===== src/rtl/mem_port_arbiter.sv =====
// Arbiter sharing one single-ported memory between instruction fetch and
// load/store traffic. Data accesses win over fetches, only one transaction
// is ever outstanding, and a wait counter turns a missing response into a
// bus error so the pipeline can never hang on the memory.
module mem_port_arbiter #(
    parameter int unsigned TO_CYCLES = 255
) (
    input  logic        clk_i,
    input  logic        rst_i,
    input  logic        if_req_i,
    input  logic [31:0] if_addr_i,
    output logic [31:0] if_rdata_o,
    output logic        if_valid_o,
    input  logic        dm_req_i,
    input  logic        dm_we_i,
    input  logic [3:0]  dm_be_i,
    input  logic [31:0] dm_addr_i,
    input  logic [31:0] dm_wdata_i,
    output logic [31:0] dm_rdata_o,
    output logic        dm_valid_o,
    input  logic        flush_i,
    output logic        mem_req_o,
    output logic        mem_we_o,
    output logic [3:0]  mem_be_o,
    output logic [31:0] mem_addr_o,
    output logic [31:0] mem_wdata_o,
    input  logic        mem_gnt_i,
    input  logic        mem_rvalid_i,
    input  logic [31:0] mem_rdata_i,
    output logic        stall_fd_o,
    output logic        stall_mw_o,
    output logic        bus_err_o
);

    localparam logic [1:0] S_IDLE  = 2'd0;
    localparam logic [1:0] S_DWAIT = 2'd1;
    localparam logic [1:0] S_IWAIT = 2'd2;
    localparam logic [1:0] S_IDROP = 2'd3;

    // Counter value on the last wait cycle that is still allowed to complete.
    localparam logic [7:0] TO_LAST = 8'(TO_CYCLES - 1);

    logic [1:0] state_q, state_d;
    logic [7:0] cnt_q, cnt_d;
    logic       timeout;
    logic       req;

    assign timeout = (cnt_q == TO_LAST);

    // Next-state, request muxing, completion pulses and stalls.
    always_comb begin
        // NOTE: every signal written here gets a default first, so no path can infer a latch.
        state_d     = state_q;
        cnt_d       = cnt_q;
        req         = 1'b0;
        mem_req_o   = 1'b0;
        if_valid_o  = 1'b0;
        if_rdata_o  = '0;
        dm_valid_o  = 1'b0;
        dm_rdata_o  = '0;
        bus_err_o   = 1'b0;

        // Data has priority on the shared request fields.
        if (dm_req_i) begin
            mem_we_o    = dm_we_i;
            mem_be_o    = dm_be_i;
            mem_addr_o  = dm_addr_i;
            mem_wdata_o = dm_wdata_i;
        end else begin
            mem_we_o    = 1'b0;
            mem_be_o    = 4'hF;
            mem_addr_o  = if_addr_i;
            mem_wdata_o = '0;
        end

        case (state_q)
            S_IDLE: begin
                // A fetch being flushed is not worth starting.
                req       = dm_req_i | (if_req_i & ~flush_i);
                mem_req_o = req;
                if (req && mem_gnt_i) begin
                    state_d = dm_req_i ? S_DWAIT : S_IWAIT;
                    cnt_d   = '0;
                end
            end
            S_DWAIT: begin
                // Stores also complete on rvalid; flush never touches data.
                if (mem_rvalid_i) begin
                    dm_valid_o = 1'b1;
                    dm_rdata_o = mem_rdata_i;
                    state_d    = S_IDLE;
                end else if (timeout) begin
                    bus_err_o  = 1'b1;
                    dm_valid_o = 1'b1;
                    state_d    = S_IDLE;
                end else begin
                    cnt_d = cnt_q + 8'd1;
                end
            end
            S_IWAIT: begin
                if (mem_rvalid_i) begin
                    if (!flush_i) begin
                        if_valid_o = 1'b1;
                        if_rdata_o = mem_rdata_i;
                    end
                    state_d = S_IDLE;
                end else if (timeout) begin
                    bus_err_o  = 1'b1;
                    if_valid_o = ~flush_i;
                    state_d    = S_IDLE;
                end else begin
                    cnt_d = cnt_q + 8'd1;
                    // The fetch is still in flight: wait for it and throw it away.
                    if (flush_i) begin
                        state_d = S_IDROP;
                    end
                end
            end
            default: begin
                // S_IDROP: swallow the stale fetch response.
                if (mem_rvalid_i) begin
                    state_d = S_IDLE;
                end else if (timeout) begin
                    bus_err_o = 1'b1;
                    state_d   = S_IDLE;
                end else begin
                    cnt_d = cnt_q + 8'd1;
                end
            end
        endcase

        stall_mw_o = dm_req_i & ~dm_valid_o;
        stall_fd_o = if_req_i & ~if_valid_o & ~flush_i;

        // Everything is quiet while reset is held.
        if (rst_i) begin
            mem_req_o   = 1'b0;
            mem_we_o    = 1'b0;
            mem_be_o    = '0;
            mem_addr_o  = '0;
            mem_wdata_o = '0;
            if_valid_o  = 1'b0;
            if_rdata_o  = '0;
            dm_valid_o  = 1'b0;
            dm_rdata_o  = '0;
            stall_fd_o  = 1'b0;
            stall_mw_o  = 1'b0;
            bus_err_o   = 1'b0;
        end
    end

    // State and wait-counter registers with synchronous reset.
    always_ff @(posedge clk_i) begin
        // NOTE: registers use non-blocking assignments so every flop samples pre-edge values.
        if (rst_i) begin
            state_q <= S_IDLE;
            cnt_q   <= '0;
        end else begin
            state_q <= state_d;
            cnt_q   <= cnt_d;
        end
    end

endmodule


===== config.mk =====
export PLATFORM = ihp-sg13g2
export DESIGN_NAME = mem_port_arbiter
export DESIGN_NICKNAME = d
export VERILOG_FILES = /design/src/rtl/mem_port_arbiter.sv
export SDC_FILE = /design/constraint.sdc
export NUM_CORES = 1
export LEC_CHECK = 0
export BUFFER_PORTS_ARGS = -buffer_cell sg13g2_buf_4
export CAP_MARGIN = 20
export CORE_ASPECT_RATIO = 1.2
export CORE_UTILIZATION = 31
export CTS_BUF_LIST = sg13g2_buf_4 sg13g2_buf_8 sg13g2_buf_16
export CTS_CLUSTER_SIZE = 6
export DETAILED_ROUTE_END_ITERATION = 16
export PLACE_DENSITY_LB_ADDON = 0.1
export REMOVE_ABC_BUFFERS = 1
export SYNTH_ARGS = -nofsm -noshare
export SYNTH_HDL_FRONTEND = slang
export SYNTH_SLANG_ARGS = --single-unit

===== constraint.sdc =====
create_clock -name clk_i -period 1 [get_ports clk_i]
set_clock_uncertainty 0.2 [all_clocks]
set_input_delay 0 -clock clk_i [delete_from_list [all_inputs] [get_ports clk_i]]
set_output_delay 0 -clock clk_i [all_outputs]
set_load 0.02 [all_outputs]

---- Word-level counts from Yosys, hierarchy flattened ----
Index checks and enable logic that the tools add are counted.
operators by class
  reductions and logical operators ........ 5
  eq/ne operators ......................... 7
  add/subtract/negate cells ............... 1
  muxes and demuxes ....................... 43
  bitwise operators ....................... 8
operators by type and width
  kind                   count
  $mux W32               11
  $mux W8                4
  $mux W1                18
  $mux W2                7
  $add A8 B1 Y8 const B  1
  $eq A8 B8 Y1 const B   1
  $mux W4                2
  $reduce_and A3 Y1      2
  $and A1 B1 Y1          4
  $ne A2 B1 Y1 const B   2
  $ne A4 B4 Y1 const B   1
  $pmux W2 S2            1
  $reduce_bool A4 Y1     1
  $not A1 Y1             3
  $eq A2 B1 Y1 const B   1
  $eq A2 B2 Y1 const B   1
  $logic_not A2 Y1       1
  $ne A2 B2 Y1 const B   1
  $logic_and A1 B1 Y1    1
  $or A1 B1 Y1           1
storage, ports and cells
  logic and storage cells ................. 66
  input port bits ......................... 140
  register bits ........................... 10
  output and inout port bits .............. 139

---- Logic depth before layout (Yosys ltp) ----
Gate-level depths: netlist of run 1.
  depth in word-level cells ............... 8
  gate-level depth with buffers ........... 6
  depth with buffers taken out ............ 4

---- Worst setup path before layout of run 1 ----
OpenSTA, ideal clock, no wires.
  kind .................................... register -> output
  from .................................... register cnt_q[2]
  to ...................................... output port bus_err_o
  slack ................................... -172 ps
  cell stages (with the launch flop) ...... 4
  arrival time ............................ 972 ps
  path buffers ............................ 0
  cell sequence ........................... dfrbpq_1 -> and4_1 -> nand4_1 -> nor4_1
between the ends
  longest elaborated chain between the ends .. 5
RTL lines
  element                 line          source
  from (decl)             44            logic [7:0] cnt_q, cnt_d;
  from (signal assigned)  160           cnt_q <= cnt_d;
  $eq A8 B8 Y1            48            assign timeout = (cnt_q == TO_LAST);
  $mux W1                 92, 107, 123
  $mux W1                 121           if (mem_rvalid_i) begin
  $mux W1                 n/a
  $mux W1                 136           if (rst_i) begin
  to (decl)               32            output logic bus_err_o
No other way between the ends.

---- Worst setup path in the final report of run 1 ----
  from .................................... register cnt_q[1]
  to ...................................... output port bus_err_o
The elaborated chain is that of the path after synthesis.

==> results.cfg, run 1 <==
[sta]
fin_ws_ns = -0.377
fin_crit_sh = 1.38
hold_viol_final = 2
worstMarginPinSlew_ns = 0.221
setup_viol = 86
drv_slew = 0
max_freq_mhz = 726
drv_fanout = 0
relSlewSlack = 0.912
post-route-min-period_ns = 1.38
rsz0062_at_grt = yes
hold_ws_ns = -0.0774

[floorplanning]
die_area_mm2 = 0.0183
pin_count = 279
die_x_um = 126
rows = 28
fp.dieH_um = 145
core_region_area_mm2 = 0.00965
start_util = 0.322
nWellTaps = 0

[hold_path]
min-delay-start = rst_i
min_to = state_q[0]
hold_path_depth = 4
min_path_type = input port to register

[clock_tree]
cts_buffers = 3
cts_tree = built
cts_root_buffer = buf_4
cts.clk_slew.worst_paths_ns = 0.04
clock-sinks = 10
clock_latency_ns = 0.17
clock_path_buffers = 2
h-tree-depth = 1

[power]
vdd_drop_max_v = 0.00525
powerDensity_mw_per_mm2 = 210
leakagePower_nw = 197

[logic_synthesis]
yosysWarnings = 1
synth_top_area_share = 0.226
seq_area_frac_synth = 0.157
synthCells = 333
synth_area_mm2 = 0.00311
synth_cell_types = 26
synth_top_cell_by_area = nand2_1
synth.area.top_cells = nand2_1 23%, nor2_1 17%, dfrbpq_1 16%
avgSynthCellArea_um2 = 9.34
synth_ff_type = dfrbpq_1
ys_seq_elements = 10

[placement]
port_buffers = 278
dpl.hpwl_mm = 16.4
place_congestion = 0.618
dp_cells = 659

[route]
drc = 0
wl_metal4_mm = 4.96
firstDrtPassIters = 5
dr_wl_metal3_mm = 10.5
avgRoutedWirePerCell_um = 41.9
wl_metal2_mm = 13.3
viasPerCell = 6.48
vias = 4455
drtIter0Drc = 776
antenna_left = 0
drt-total-wl_mm = 28.9

[global_route]
grt_usage = 0.179
grt-ovfl-total = 0
grt_pass1_vias = 3736
grt_pass1_wl_mm = 34.4
antenna_found_initial = 0
grt_max_degree = 9

[status]
status = complete, but fails checks
violations = hold timing, setup timing

[cells_and_area]
final_common_cell = buf_4
multi_input_area_mm2 = 0.00268
drive_gt1_frac = 0.590
layout.cells.non_filler = 688
n_antenna_cell = 0
final_nets = 830
final_cell_mix = 219 x buf_4, 96 x nand2_1, 75 x buf_8, 69 x nor2_2, 48 x buf_1
area_growth_pct = 199
regArea_um2 = 495
fillers = 138
final_core_util = 0.963

[setup_path]
worstSetupStartpoint = cnt_q[1]
required_ns = 0.80
r2r_start = state_q[1]
r2r_end = cnt_q[7]
crit_path_start_kind = register
r2r_slack_ns = -0.25
end_kind = output port
path_max_fanout = 3
critical_path_class = register to output port
ff2ff_path_depth = 7
cp.arrival_ns = 1.18

[job]
maxCapViolations = 0
==> where the power goes <==
part | internal (W) | switching [W]
sequential | 0.000550 | 0.00000366
combinational | 0.000644 | 0.000549
clock | 0.000110 | 0.0000919
total | 0.00130 | 0.000645
==> per-stage QoR <==
| step | instance area [um2] | power, W | TNS (ns) | setup WS (ns) |
|---|---|---|---|---|
| after floorplan | 2970 | 0.000828 | -18.73 | -0.392 |
| after global placement | 7570 | 0.00143 | -0.941 | -0.131 |
| after detailed placement | 7570 | 0.00145 | -1.83 | -0.173 |
| after CTS | 8950 | 0.00178 | -11.92 | -0.249 |
| after global routing | 9290 | 0.00201 | -22.88 | -0.450 |
| final | 9290 | 0.00195 | -18.69 | -0.377 |
==> worst max path at each step <==
stage,to,slack (ns),depth (start not counted)
5_1_grt,bus_err_o,-0.45,6
2_1_floorplan,if_valid_o,-0.39,3
4_1_cts,bus_err_o,-0.25,6
3_3_place_gp,bus_err_o,-0.13,5
3_5_place_dp,bus_err_o,-0.17,5
6_report,bus_err_o,-0.38,6
==> Yosys cell counts, types with 3 or more instances <==
| cell type | instances |
|---|---|
| inv_1 | 5 |
| buf_1 | 25 |
| nand2b_1 | 5 |
| dfrbpq_1 | 10 |
| nand4_1 | 3 |
| nor2_1 | 74 |
| or2_1 | 3 |
| o21ai_1 | 3 |
| nand2_1 | 97 |
| a21oi_1 | 42 |
| xnor2_1 | 3 |
| nor3_1 | 4 |
| nand3_1 | 7 |
| and2_1 | 34 |
| nor2b_1 | 5 |
| xor2_1 | 3 |
==> logic make-up (layout without fill, tap and decap cells) <==
logic type                after synthesis  in the layout  synth area share
AOI/OAI and AO/OA                      46             46             0.135
xor gates and xnor gates                6              6            0.0280
buffers and inverters                  33            379            0.0770
DFF                                    10             10             0.157
muxes                                   1              1           0.00583
other                                   1             10           0.00233
and+or+nand+nor                       236            236             0.594
==> sequential cells by signal, summed over array words and instances (netlist names) <==
| register | count |
|---|---|
| state_q | 2 |
| cnt_q | 8 |
==> per-layer routing <==
metal | GRT usage | part of all wire
Metal2 | 0.494 | 0.46
Metal3 | 0.216 | 0.36
Metal4 | 0.0397 | 0.17
Metal5 | 0 | 0.00094
==> worst max-delay path, cell delays in order (launching register included) <==
cell      delay, ns
dfrbpq_2       0.19
and4_1         0.19
nand4_1        0.12
buf_2          0.13
buf_2          0.09
nor4_2         0.14
buf_4          0.15
==> layout make-up <==
| class | instances | share of cell area |
|---|---|---|
| Clock buffer | 3 | 0.00469 |
| Inverter | 6 | 0.00371 |
| Multi-Input combinational cell | 289 | 0.289 |
| Sequential cell | 10 | 0.0533 |
| Tie cell | 10 | 0.00781 |
| Timing Repair Buffer | 370 | 0.642 |
==> repair_timing <==
action                     CTS  global route
hold buffers                 3             1
pin swaps                   45            20
hold endpoints to repair    10             3
setup buffers               14            14
resized for setup          168            37
setup endpoints to repair   80            82
Power figures use the tool's default switching activity.
==> run 2, diff against run 1 <==
Settings changed: CORE_UTILIZATION 31 to 34.
Clock period 1 ns to 1.35 ns, I/O delays scaled along.
==> results.cfg, run 2 (synthesis gave the netlist of run 1 again) <==
[floorplanning]
core_region_area_mm2 = 0.00887
start_util = 0.351
pin_count = 279
fp.dieH_um = 140
nWellTaps = 0
die_area_mm2 = 0.0171
die_x_um = 122
rows = 27

[cells_and_area]
final_cell_mix = 282 x buf_4, 97 x nand2_1, 73 x nor2_1, 42 x a21oi_1, 41 x buf_1
area_growth_pct = 143
regMostFlops = cnt_q
largest_register_ffs = 8
n_antenna_cell = 0
final_common_cell = buf_4
final_nets = 791
drive_gt1_frac = 0.467
largestRegisters = cnt_q (8), state_q (2)

[setup_path]
r2r_slack_ns = 0.06
critPathBufInv = 3
crit_chain = nor2b_2, nand2b_1, buf_4, buf_2, nor2_1, buf_4
crit_family = buffers and inverters
path_max_fanout = 8
cp.arrival_ns = 1.11
cp_common_cell = buf_4
required_ns = 1.15
r2r_start = state_q[1]
crit_path_start_kind = register
critPathMaxStageDelay_ns = 0.25
critical_path_class = register to output port
cp.depth = 6
cpMaxStageDelayCell = dfrbpq_1
end_kind = output port
ff2ff_path_depth = 4
r2r_end = cnt_q[0]

[clock_tree]
cts_root_buffer = buf_4
h-tree-depth = 1
cts_buffers = 3
cts.clk_slew.worst_paths_ns = 0.04
clock-sinks = 10
cts_tree = built
clock_latency_ns = 0.16
clock_path_buffers = 2

[global_route]
metal2_usage = 0.391
grt-ovfl-total = 0
antenna_found_initial = 0
grt_pass1_wl_mm = 26.1
grt_pass1_vias = 3147
grt_util_metal4 = 0.00747
gr-usage-metal3 = 0.187
grt_max_degree = 9
grt.busiest_layer = Metal2
grt_usage = 0.141

[sta]
drv_fanout = 0
post-route-min-period_ns = 1.31
rsz0062_at_grt = yes
hold_viol_final = 0
finalSetupTns_ns = 0
fin_crit_sh = 0.968
relSlewSlack = 0.870
worstMarginPinSlew_ns = 0.326
max_freq_mhz = 765
drv_slew = 0
setup_viol = 0

[route]
dr_wl_metal3_mm = 7.49
drtIter0Drc = 221
wl_metal2_mm = 10.7
firstDrtPassIters = 4
vias = 3452
antenna_left = 0
avgRoutedWirePerCell_um = 29.4
drt-total-wl_mm = 19.1
wl_metal4_um = 913
drc = 0
viasPerCell = 5.32

[hold_path]
hold_path_depth = 3
min_to = mem_wdata_o[26]
min_path_type = input port to output port
min-delay-start = dm_wdata_i[26]

[placement]
dpl.hpwl_mm = 16.8
place_congestion = 0.595
port_buffers = 278

[power]
vdd_drop_max_v = 0.00293
leakagePower_nw = 172
powerDensity_mw_per_mm2 = 163
finalPower_w = 0.00123

[job]
maxCapViolations = 0

[status]
status = finished clean
[run 2: layout make-up]
class	count	area, um2
inverter	6	34.5
sequential	10	497
fill	356	1310
clock buffer	3	43.5
multi-input combinational	289	2420
tie	10	72.6
timing repair buffer	331	4480
[run 2: what timing repair did]
action / in CTS / in global routing
resized for setup: 3 / 16
setup buffers: 1 / 2
hold buffers: 6 / 0
setup endpoints to repair: 17 / 34
pin swaps: 1 / 2
hold endpoints to repair: 8 / 0
cloned: 0 / 0
[run 2: metrics by stage]
stage	hold WS (ns)	cells	utilization	area (um2)	worst slack, ns
finish	0.00105	649	0.852	7560	0.0426
global route	0.00493	649	0.852	7560	-0.0246
CTS	0.000729	648	0.846	7500	0.00535
detailed placement	-0.00952	638	0.827	7330	0.123
global placement	-0.0207	638	0.827	7330	0.167
floorplan	-0.147	315	-	2970	-0.0415
[run 2: worst reg2reg max path, stage delays in order, from the launching register on]
cell           delay, ns
dfrbpq_1            0.23
nor2_2              0.15
o21ai_1             0.09
dlygate4sd3_1       0.40
o21ai_1             0.09
[run 2: routing by layer]
| layer | share of wire | vias up |
|---|---|---|
| Metal4 | 0.048 | 0 |
| Metal1 | - | 1676 |
| Metal5 | 0 | - |
| Metal2 | 0.56 | 1635 |
| Metal3 | 0.39 | 141 |
[run 2: report_power, final]
part	switching [W]	internal [W]
clock network	0.0000592	0.0000814
registers	0.00000486	0.000407
logic	0.000297	0.000380
total	0.000361	0.000869
[run 2: worst max-delay path by stage]
stage / start / endpoint / slack [ns]
2_1_floorplan: state_q[1] / if_valid_o / -0.04
3_3_place_gp: cnt_q[3] / bus_err_o / 0.17
3_5_place_dp: cnt_q[1] / bus_err_o / 0.12
4_1_cts: state_q[1] / dm_rdata_o[15] / 0.005
5_1_grt: cnt_q[1] / bus_err_o / -0.02
6_report: state_q[1] / if_rdata_o[7] / 0.04
